`config.mk`:
```
export PLATFORM = asap7
export DESIGN_NAME = fetch_align_unit
export DESIGN_NICKNAME = d
export VERILOG_FILES = /design/src/rtl/fetch_align_unit.sv
export SDC_FILE = /design/constraint.sdc
export NUM_CORES = 1
export LEC_CHECK = 0
export BUFFER_PORTS_ARGS = -buffer_cell BUFx2_ASAP7_75t_R
export CAP_MARGIN = 20
export CELL_PAD_IN_SITES_DETAIL_PLACEMENT = 1
export CELL_PAD_IN_SITES_GLOBAL_PLACEMENT = 2
export CORE_UTILIZATION = 32
export CORNER = WC
export CTS_CLUSTER_SIZE = 20
export DETAILED_ROUTE_END_ITERATION = 8
export PLACE_DENSITY_LB_ADDON = 0.1
export SLEW_MARGIN = 20
export SYNTH_ARGS = -nofsm -noshare
export SYNTH_HDL_FRONTEND = slang
export SYNTH_SLANG_ARGS = --single-unit
```
`constraint.sdc`:
```
# times in ps, capacitances in fF
create_clock -name iCLK -period 660 [get_ports iCLK]
set_input_delay 99 -clock iCLK [delete_from_list [all_inputs] [get_ports iCLK]]
set_output_delay 99 -clock iCLK [all_outputs]
set_load 0.5 [all_outputs]
```
`src/rtl/fetch_align_unit.sv`:
```
// fetch_align_unit: instruction fetch front-end. It reads 32-bit ROM words into a halfword prefetch queue
// and presents one aligned instruction (16-bit RVC or 32-bit, word-spanning allowed) per valid/ready handshake.
// Ports:
//   iCLK/iRST: clock and async active-high reset.
//   oROM_CE/oROM_RD/oROM_ADDR/iROM_DATA: 1-cycle synchronous ROM read port.
//   iREDIRECT/iREDIRECT_PC: redirect from execute.
//   oIR_VALID/iIR_READY/oIR/oIR_PC/oIR_IS_C: decode handshake.
//   oMISALIGN: sticky misalign flag. oQ_LEVEL: queue occupancy in halfwords.
// Latency: the first instruction is valid 2 edges after reset release or after a redirect.
// Backpressure: the queue holds while ready is low, and ROM requests stop once the queue plus the pending push
// leaves fewer than 2 free entries.
// Optional feature macro FETCH_RVC_EN: when defined, 16-bit compressed instructions are decoded. When it is
// undefined, every instruction is 32-bit and a target that is not word-aligned is flagged as misaligned.
module fetch_align_unit #(
  parameter int ADDR_W = 8,
  parameter int QDEPTH = 8,
  parameter logic [ADDR_W-1:0] BOOT_PC = '0
) (
  input  logic                      iCLK,
  input  logic                      iRST,
  output logic                      oROM_CE,
  output logic                      oROM_RD,
  output logic [ADDR_W-3:0]         oROM_ADDR,
  input  logic [31:0]               iROM_DATA,
  input  logic                      iREDIRECT,
  input  logic [ADDR_W-1:0]         iREDIRECT_PC,
  output logic                      oIR_VALID,
  input  logic                      iIR_READY,
  output logic [31:0]               oIR,
  output logic [ADDR_W-1:0]         oIR_PC,
  output logic                      oIR_IS_C,
  output logic                      oMISALIGN,
  output logic [$clog2(QDEPTH):0]   oQ_LEVEL
);

  localparam int PW = $clog2(QDEPTH);
  localparam int LW = PW + 1;
  localparam logic [LW:0] QD_EXT = (LW+1)'(QDEPTH);

  logic [15:0]       q_mem [QDEPTH];
  logic [PW-1:0]     wr_ptr, rd_ptr;
  logic [PW-1:0]     wr_ptr_p1, rd_ptr_p1;
  logic [LW-1:0]     level;
  logic [ADDR_W-1:0] fpc, dpc;
  logic              in_flight;  // a ROM word lands on the next edge
  logic              stale;      // the landing word belongs to a path that was redirected away
  logic              skip_low;   // next useful word starts at its high half (target pc[1]=1)
  logic              misalign;

  logic [15:0] head, head_nxt;
  logic        is_c;
  logic        ir_valid;
  logic        fire;
  logic        land;
  logic [1:0]  push_cnt, pop_cnt;
  logic        room_ok;
  logic        rom_rd;
  logic        redirect_bad;

  assign wr_ptr_p1 = wr_ptr + PW'(1);
  assign rd_ptr_p1 = rd_ptr + PW'(1);
  assign head      = q_mem[rd_ptr];
  assign head_nxt  = q_mem[rd_ptr_p1];

`ifdef FETCH_RVC_EN
  assign is_c         = (head[1:0] != 2'b11);
  assign redirect_bad = iREDIRECT_PC[0];
`else
  assign is_c         = 1'b0;
  assign redirect_bad = |iREDIRECT_PC[1:0];
`endif

  // A 16-bit instruction needs one entry; a 32-bit one needs both halves present.
  assign ir_valid = !misalign && (is_c ? (level != '0) : (level >= LW'(2)));
  assign fire     = ir_valid && iIR_READY;
  assign pop_cnt  = fire ? (is_c ? 2'd1 : 2'd2) : 2'd0;

  // With a 1-cycle ROM, an in-flight word always lands on the next edge, so a new request can
  // issue every cycle. The only limit is room for the landing word plus the new one; pops this
  // cycle are ignored, which keeps the check conservative.
  assign land     = in_flight && !stale;
  assign push_cnt = land ? (skip_low ? 2'd1 : 2'd2) : 2'd0;
  assign room_ok  = ({1'b0, level} + (LW+1)'(push_cnt) + (LW+1)'(2)) <= QD_EXT;
  assign rom_rd   = !iRST && !misalign && room_ok;

  assign oROM_RD   = rom_rd;
  assign oROM_CE   = rom_rd;
  assign oROM_ADDR = rom_rd ? fpc[ADDR_W-1:2] : '0;
  assign oIR_VALID = ir_valid;
  assign oIR       = ir_valid ? (is_c ? {16'h0000, head} : {head_nxt, head}) : 32'h0;
  assign oIR_PC    = ir_valid ? dpc : '0;
  assign oIR_IS_C  = ir_valid && is_c;
  assign oMISALIGN = misalign;
  assign oQ_LEVEL  = level;

  // Queue storage is not reset; occupancy is tracked by the pointers and the level.
  always_ff @(posedge iCLK) begin
    if (land && !iREDIRECT) begin
      if (skip_low) begin
        q_mem[wr_ptr] <= iROM_DATA[31:16];
      end else begin
        q_mem[wr_ptr]    <= iROM_DATA[15:0];
        q_mem[wr_ptr_p1] <= iROM_DATA[31:16];
      end
    end
  end

  always_ff @(posedge iCLK or posedge iRST) begin
    if (iRST) begin
      wr_ptr    <= '0;
      rd_ptr    <= '0;
      level     <= '0;
      fpc       <= {BOOT_PC[ADDR_W-1:2], 2'b00};
      dpc       <= BOOT_PC;
      in_flight <= 1'b0;
      stale     <= 1'b0;
      skip_low  <= BOOT_PC[1];
      misalign  <= 1'b0;
    end else if (iREDIRECT) begin
      // The redirect wins over this edge's push and pop. A request issued on this edge still
      // returns old-path data next cycle, so it is marked stale.
      wr_ptr    <= '0;
      rd_ptr    <= '0;
      level     <= '0;
      fpc       <= {iREDIRECT_PC[ADDR_W-1:2], 2'b00};
      dpc       <= iREDIRECT_PC;
      in_flight <= rom_rd;
      stale     <= rom_rd;
      skip_low  <= iREDIRECT_PC[1];
      misalign  <= redirect_bad;
    end else begin
      in_flight <= rom_rd;
      stale     <= 1'b0;
      if (rom_rd) fpc <= fpc + ADDR_W'(4);
      if (land) skip_low <= 1'b0;
      wr_ptr <= wr_ptr + PW'(push_cnt);
      rd_ptr <= rd_ptr + PW'(pop_cnt);
      level  <= level + LW'(push_cnt) - LW'(pop_cnt);
      if (fire) dpc <= dpc + (is_c ? ADDR_W'(2) : ADDR_W'(4));
    end
  end

endmodule

```
==> summary.txt, run 1 <==
Critical path
  – Worst path max stage delay: 96 ps
  – CP Class: flip-flop to output port
  – Cell depth of the worst setup path: 5
  – Crit path from: rd_ptr[1]$_DFF_PP0_
  – R2R setup slack: 78 ps
  – Crit. End Element: output port
  – CP required: 561 ps
  – FF-to-FF Start: oQ_LEVEL[3]$_DFF_PP0_
  – CP cell instances: BUFx5 -> NAND2x1 -> OA211x2 -> OA21x2 -> BUFx2
  – CP arrival: 530 ps
  – CP max stage cell: BUFx5
  – Worst reg-to-reg path cell count: 9
  – Bufs and invs on worst path: 2
  – FF-to-FF End: oQ_LEVEL[3]$_DFF_PP0_
  – CP max FO: 74
  – Largest delay share family, worst path: buffers and inverters
  – Worst Setup EP: oIR[13]
  – Startpoint types: flip-flop

Die
  – Die Y: 22.1 um
  – Core Region: 401 sq um
  – Site Rows: 74
  – Initial core utilization: 0.323
  – IO Pins: 99
  – Die W: 22.1 um
  – Die Area: 489 sq um

STA
  – Rel. slew slack: 0.193
  – Hold Vio Cnt, Final: 0
  – Post-route setup TNS: 0 ps
  – Final Max Slew Viols: 0
  – RSZ-0062 raised after global routing: no
  – Final setup vio count: 0
  – Minimum clock period: 629 ps
  – Final Skew: 7.44 ps
  – Tightest Pin Transition: 258 ps
  – Max Fclk: 1.59 GHz
  – Final period util: 0.953

Pwr
  – Maximum vdd drop: 1.51 mV
  – Power per cell area: 5080 nW/um^2
  – Total chip power: 0.000733 W
  – Lkg Pwr: 1780 nW

Clocking
  – Root Driver: BUFx4
  – TritonCTS clock tree: built
  – Clock Path Buffers: 2
  – Htree depth: 4
  – Postcts setup bufs: 0
  – Clock Pin Slew Worst Setup and Hold Paths: 24 ps
  – Worst-Skew Late Latency: 128 ps
  – CTS Sinks: 155
  – Total CTS buffers: 17

Synth
  – Sequential share of the synthesized area: 0.367
  – Simple-gate share of the synthesized area: 0.218
  – Synth warn: 1
  – Synth Cell Area: 130 sq um
  – Mapped Cells: 1001
  – Largest family of logic cells by synthesized area: compound AO/OA/AOI/OAI gates
  – Post-synthesis compound-gate area fraction: 0.288
  – Syn avg cell area: 0.129 sq um
  – FF+latch count, synth: 155
  – Synth cell types: 38
  – Area leader, netlist: DFFHQNx1
  – Yosys top cell area share: 0.288
  – Synth top area cells: DFFHQNx1 29%, AO221x1 13%, DFFASRHQNx1 7.9%
  – XOR/XNOR Fraction of Synth Area: 0.0173
  – Adder-cell share of the synthesized area: 0.00315

Cells and area
  – Final instance area: 144 sq um
  – Layout cell share with drive strength beyond 1: 0.354
  – Synthesis-to-finish area growth: 11.4%
  – Nets@finish: 1132
  – Filler cells: 2346
  – Ant diodes: 0

Drt
  – Drt total wl: 3.99 mm
  – Vias: 10327
  – Antenna-violating nets left: 0
  – DR vias/cell: 8.28
  – Drt first pass iters: 4
  – DR WL/cell: 3.20 um
  – # DRC: 0
  – Iter 0 DRT Violations: 420

GRT
  – Vias in the first global route: 9219
  – Gr ovfl total: 0
  – Pin count of the biggest net entering global routing: 77
  – First-pass GRT wire length: 5.72 mm
  – Total global-route track usage: 0.0980

Placement
  – Placed inst area: 137 sq um
  – Count of input and output buffers: 97
  – Hpwl dp: 2.62 mm
  – GP Congestion: 0.551

Min path
  – Worst Hold Class: primary input to flip-flop

Status
  – Run status: finished, final reports clean

Flow run
  – Max cap viols: 0
worst min path at each step:
stage | startpoint | end | slack (ps) | cells past startpoint
6_report | iREDIRECT_PC[4] | fpc[4]$_DFFE_PP0P_ | 13 | 2
5_1_grt | iREDIRECT_PC[4] | fpc[4]$_DFFE_PP0P_ | 3 | 2
4_1_cts | iREDIRECT_PC[4] | fpc[4]$_DFFE_PP0P_ | 9 | 2
3_5_place_dp | q_mem[3][12]$_DFFE_PP_ | q_mem[3][12]$_DFFE_PP_ | 88 | 1
3_3_place_gp | q_mem[3][12]$_DFFE_PP_ | q_mem[3][12]$_DFFE_PP_ | 86 | 1
2_1_floorplan | q_mem[3][12]$_DFFE_PP_ | q_mem[3][12]$_DFFE_PP_ | 84 | 1
power breakdown:
part           leakage (nW)  internal (W)  switching, W
Combinational          1240      0.000103     0.0000900
Clock                   131      0.000153     0.0000892
Sequential              409      0.000274     0.0000230
Total                  1780      0.000529      0.000202
registers in the layout, summed over array words and instances, names as in the netlist:
name	flops
fpc	6
dpc	8
stale	1
wr_ptr	3
oQ_LEVEL	4
q_mem	128
in_flight	1
rd_ptr	2
oMISALIGN	1
skip_low	1
cells in the final DEF, fill, tap and decap left out, types with 4 or more instances in the layout:
cell type      n
INVx1        142
BUFx2        129
DFFHQNx1     128
AO221x1      116
AND2x2        81
OA211x2       73
AND3x1        71
NAND2x1       66
OA21x2        35
AO21x1        27
DFFASRHQNx1   27
TIEHIx1       27
NOR2x1        26
BUFx10        19
AND5x1        18
AOI221x1      13
AOI21x1       13
XNOR2x2       11
OR3x1          9
OR4x1          7
INVx3          6
INVx2          5
AND4x1         5
AND5x2         5
AO211x2        4
BUFx24         4
worst register-to-register path, delay by kind of cell, from the launching register on:
family,cells,stage delay (ps)
flops,1,122
simple gates,3,140
buf+inv,1,32
xor+xnor,2,107
fa+ha+maj,2,123
compound gates,1,33
layer usage:
layer  vias to the layer above  routed length, um  track usage
M1                        3726                  -            -
M2                        6026               1740        0.240
M3                         509               1930        0.199
M4                          66                259       0.0231
M5                           0                 58       0.0151
M6                           0                  0            0
M7                           -                  0            0
cells by family after synthesis:
logic type / Yosys count
xor gates and xnor gates: 14
DFF: 155
and+or+nand+nor: 299
AOI/OAI and AO/OA: 288
other: 2
buffers and inverters: 241
adders and majority gates: 2
per-stage QoR:
step	setup WS, ps	util	std cells	hold slack, ps
after floorplan	52.6	-	1027	83.9
after global placement	85.2	0.342	1208	86.3
after detailed placement	75.4	0.342	1208	87.6
after CTS	10.4	0.359	1245	8.52
after global routing	3.04	0.360	1247	2.72
final	31.2	0.360	1247	13.1
cell usage after synthesis, drive strengths merged:
cell       instances
AND2              81
AO211              4
OA211             73
XNOR2             11
BUF               93
AND5              23
DFFHQN           128
TIEHI              1
AOI21             13
OR2                1
AO21              27
FA                 2
AND3              71
OR5                2
XOR2               3
AOI22              1
NAND2             67
TIELO              1
DFFASRHQN         27
NAND3              1
AOI221            13
AO221            116
INV              148
OAI21              3
AO32               2
OA21              35
NOR3               2
OR4                7
NOR2              27
AND4               8
AO22               1
OR3                9
layout make-up:
cell class	count	area, sq um	area share
Tie cell	28	1.22	0.00849
Multi-Input combinational cell	603	68.3	0.474
Inverter	148	6.60	0.0458
Timing Repair Buffer	132	9.84	0.0682
Sequential cell	155	47.6	0.330
Clock buffer	27	5.99	0.0415
Tap cell	148	4.32	0.0299
Timing Repair inverter	1	0.0729	0.000505
Clock inverter	5	0.365	0.00253
timing repair:
item,4_1_cts,5_1_grt
pin swaps,0,0
hold endpoints to repair,5,0
resized for setup,5,1
endpoints found under the setup margin,33,6
hold buffers,4,0
cloned,1,0
(Power assumes the default switching activity.)
==> run 2: changes to the inputs <==
--- a/config.mk
+++ b/config.mk
@@ -5,8 +5,7 @@
 export SDC_FILE = /design/constraint.sdc
 export NUM_CORES = 1
 export LEC_CHECK = 0
-export BUFFER_PORTS_ARGS = -buffer_cell BUFx2_ASAP7_75t_R
-export CAP_MARGIN = 20
+export BUFFER_PORTS_ARGS = -buffer_cell BUFx3_ASAP7_75t_R
 export CELL_PAD_IN_SITES_DETAIL_PLACEMENT = 1
 export CELL_PAD_IN_SITES_GLOBAL_PLACEMENT = 2
 export CORE_UTILIZATION = 32
==> run 2 against run 1 <==
Effect of this change:
- core utilization about the same
- setup slack improved by 5.1 ps
- final area about the same
- die area unchanged
- sequential power about the same
- hold slack got worse by 3.3 ps
- count of clock-buffer cells in the layout unchanged
- register-to-register slack improved by 5 ps
- global-route usage about the same
- critical path depth increased by 1
- power decreased by 5.6%
- critical endpoint is now oIR[2]
- largest power group unchanged
- highest routed layer unchanged
==> summary.txt, run 2 (synthesized netlist as in run 1, its figures left out) <==
Critical path
  – CP Class: flip-flop to output port (unchanged)
  – FF-to-FF End: oQ_LEVEL[3]$_DFF_PP0_ (unchanged)
  – Crit. End Element: output port (unchanged)
  – CP required: 561 ps (about the same)
  – Worst reg-to-reg path cell count: 9 (unchanged)
  – R2R setup slack: 82 ps (was 78 ps)
  – Startpoint types: flip-flop (unchanged)
  – CP max FO: 16 (was 74)
  – CP arrival: 525 ps (was 530 ps)
  – FF-to-FF Start: oQ_LEVEL[3]$_DFF_PP0_ (unchanged)

Die
  – Core Region: 401 sq um (unchanged)
  – Site Rows: 74 (unchanged)
  – Initial core utilization: 0.323 (unchanged)
  – Die W: 22.1 um (unchanged)
  – Die Y: 22.1 um (unchanged)
  – IO Pins: 99 (unchanged)
  – Die Area: 489 sq um (unchanged)

Clocking
  – TritonCTS clock tree: built (unchanged)
  – Root Driver: BUFx4 (unchanged)
  – Clock Path Buffers: 2 (unchanged)
  – Clock Pin Slew Worst Setup and Hold Paths: 24 ps (about the same)
  – Htree depth: 4 (unchanged)
  – Total CTS buffers: 17 (unchanged)
  – Worst-Skew Late Latency: 128 ps (about the same)
  – CTS Sinks: 155 (unchanged)

Flow run
  – Max cap viols: 0 (unchanged)

STA
  – Final Max Slew Viols: 0 (unchanged)
  – Final period util: 0.945 (was 0.953)
  – Final Skew: 7.32 ps (was 7.44 ps)
  – Tightest Pin Transition: 234 ps (was 258 ps)
  – RSZ-0062 raised after global routing: no (unchanged)
  – Post-route setup TNS: 0 ps (unchanged)
  – Hold Vio Cnt, Final: 0 (unchanged)
  – Hold slack: 9.85 ps (was 13.1 ps)
  – Max Fclk: 1.60 GHz (was 1.59 GHz)
  – Minimum clock period: 624 ps (was 629 ps)
  – Final setup vio count: 0 (unchanged)
  – Rel. slew slack: 0.270 (was 0.193)

Status
  – Run status: finished, final reports clean (unchanged)

Drt
  – Drt first pass iters: 4 (unchanged)
  – Vias: 10368 (was 10327)
  – Iter 0 DRT Violations: 389 (was 420)
  – DR WL/cell: 3.20 um (about the same)
  – Antenna-violating nets left: 0 (unchanged)
  – DR vias/cell: 8.31 (was 8.28)
  – # DRC: 0 (unchanged)
  – Drt total wl: 3.99 mm (about the same)

Cells and area
  – Synthesis-to-finish area growth: 11.4% (about the same)
  – Layout cell share with drive strength beyond 1: 0.353 (was 0.354)
  – Most frequent cells in the layout: 143 x INVx1, 128 x DFFHQNx1, 116 x AO221x1, 98 x BUFx3, 81 x AND2x2 (was 142 x INVx1, 129 x BUFx2, 128 x DFFHQNx1, 116 x AO221x1, 81 x AND2x2)
  – Final instance area: 144 sq um (about the same)
  – Biggest regs: q_mem x128, dpc x8, fpc x6 (unchanged)
  – Nets@finish: 1132 (unchanged)
  – Non-Filler Instances: 1247 (unchanged)
  – Number of flip-flops in the largest register: 128 (unchanged)
  – Leading cell type in the layout, fill and taps excluded: INVx1 (unchanged)
  – Ant diodes: 0 (unchanged)
  – Top reg by flops: q_mem (unchanged)

GRT
  – First-pass GRT wire length: 5.70 mm (was 5.72 mm)
  – Gr ovfl total: 0 (unchanged)
  – Vias in the first global route: 9180 (was 9219)
  – Total global-route track usage: 0.0978 (was 0.0980)
  – Pin count of the biggest net entering global routing: 77 (unchanged)

Placement
  – GP Congestion: 0.547 (was 0.551)
  – Count of input and output buffers: 97 (unchanged)
  – Hpwl dp: 2.61 mm (was 2.62 mm)
  – Dpl cells: 1209 (was 1208)
  – Placed inst area: 139 sq um (was 137 sq um)

Pwr
  – Total chip power: 0.000692 W (was 0.000733 W)
  – Lkg Pwr: 1820 nW (was 1780 nW)
  – Maximum vdd drop: 1.30 mV (was 1.51 mV)
  – Power per cell area: 4800 nW/um^2 (was 5080 nW/um^2)

Min path
  – Hold Startpoint: iREDIRECT_PC[2] (was iREDIRECT_PC[4])
  – Worst Hold Class: primary input to flip-flop (unchanged)
  – Worst hold stages: 2 (unchanged)
  – WHS Endpoint: fpc[2]$_DFFE_PP0P_ (was fpc[4]$_DFFE_PP0P_)
==> run 2: cell count changes in the layout (fill, tap and decap cells not counted), moves of 4 or more <==
cell / previous run / this run
BUFx4f: 2 / 6
BUFx2: 129 / 33
BUFx3: 1 / 98
BUFx24: 4 / 0
==> run 2: critical path, stage by stage, from the launching register on <==
cell and delay, ps:
DFFASRHQNx1 123, NAND3x1 39, BUFx2 50, NAND2x2 46, INVx3 61, OA21x2 47, BUFx3 24
==> run 2: worst max path at each step <==
stage                                      from                     to  slack [ps]  cells past startpoint
final                     oQ_LEVEL[3]$_DFF_PP0_                 oIR[2]          36                      6
after global routing      oQ_LEVEL[3]$_DFF_PP0_                 oIR[0]           5                      6
after CTS                 oQ_LEVEL[2]$_DFF_PP0_           oROM_ADDR[1]          17                      7
after detailed placement  oQ_LEVEL[3]$_DFF_PP0_                oIR[11]          76                      6
after global placement    oQ_LEVEL[3]$_DFF_PP0_                oIR[31]          78                      6
after floorplan           oQ_LEVEL[2]$_DFF_PP0_  oQ_LEVEL[3]$_DFF_PP0_          53                     10
==> run 2: cell type report <==
| type | count | area (sq um) |
|---|---|---|
| multi-input combinational | 603 | 68.3 |
| inverter | 148 | 6.59 |
| clock inverter | 5 | 0.365 |
| fill | 2316 | 257 |
| timing repair inverter | 1 | 0.0729 |
| timing repair buffer | 132 | 11.2 |
| clock buffer | 27 | 4.62 |
| tap | 148 | 4.32 |
| tie | 28 | 1.22 |
| sequential | 155 | 47.6 |
==> run 2: routing by layer <==
metal | global-route usage | routed length, um
M2 | 0.244 | 1770
M3 | 0.189 | 1880
M4 | 0.0245 | 260
M5 | 0.0206 | 84
M6 | 0 | 0
M7 | 0 | 0
==> run 2: what timing repair did <==
action	4_1_cts	5_1_grt
gates cloned	1	0
pin swaps	0	0
setup endpoints to repair	33	3
setup buffers	0	0
hold buffers	4	1
gates resized for setup	5	1
endpoints found under the hold margin	5	1
==> run 2: metrics by stage <==
| stage | utilization | setup WS, ps |
|---|---|---|
| finish | 0.359 | 36.2 |
| global route | 0.359 | 5.10 |
| CTS | 0.359 | 17.5 |
| detailed placement | 0.346 | 76.1 |
| global placement | 0.346 | 78.4 |
| floorplan | - | 52.6 |
==> run 2: report_power, final <==
| part | leakage [nW] | switching (W) | internal [W] | total [W] |
|---|---|---|---|---|
| sequential | 409 | 0.0000230 | 0.000274 | 0.000297 |
| clock | 96.5 | 0.0000865 | 0.000111 | 0.000198 |
| combinational | 1310 | 0.0000898 | 0.000106 | 0.000197 |
| total | 1820 | 0.000199 | 0.000491 | 0.000692 |
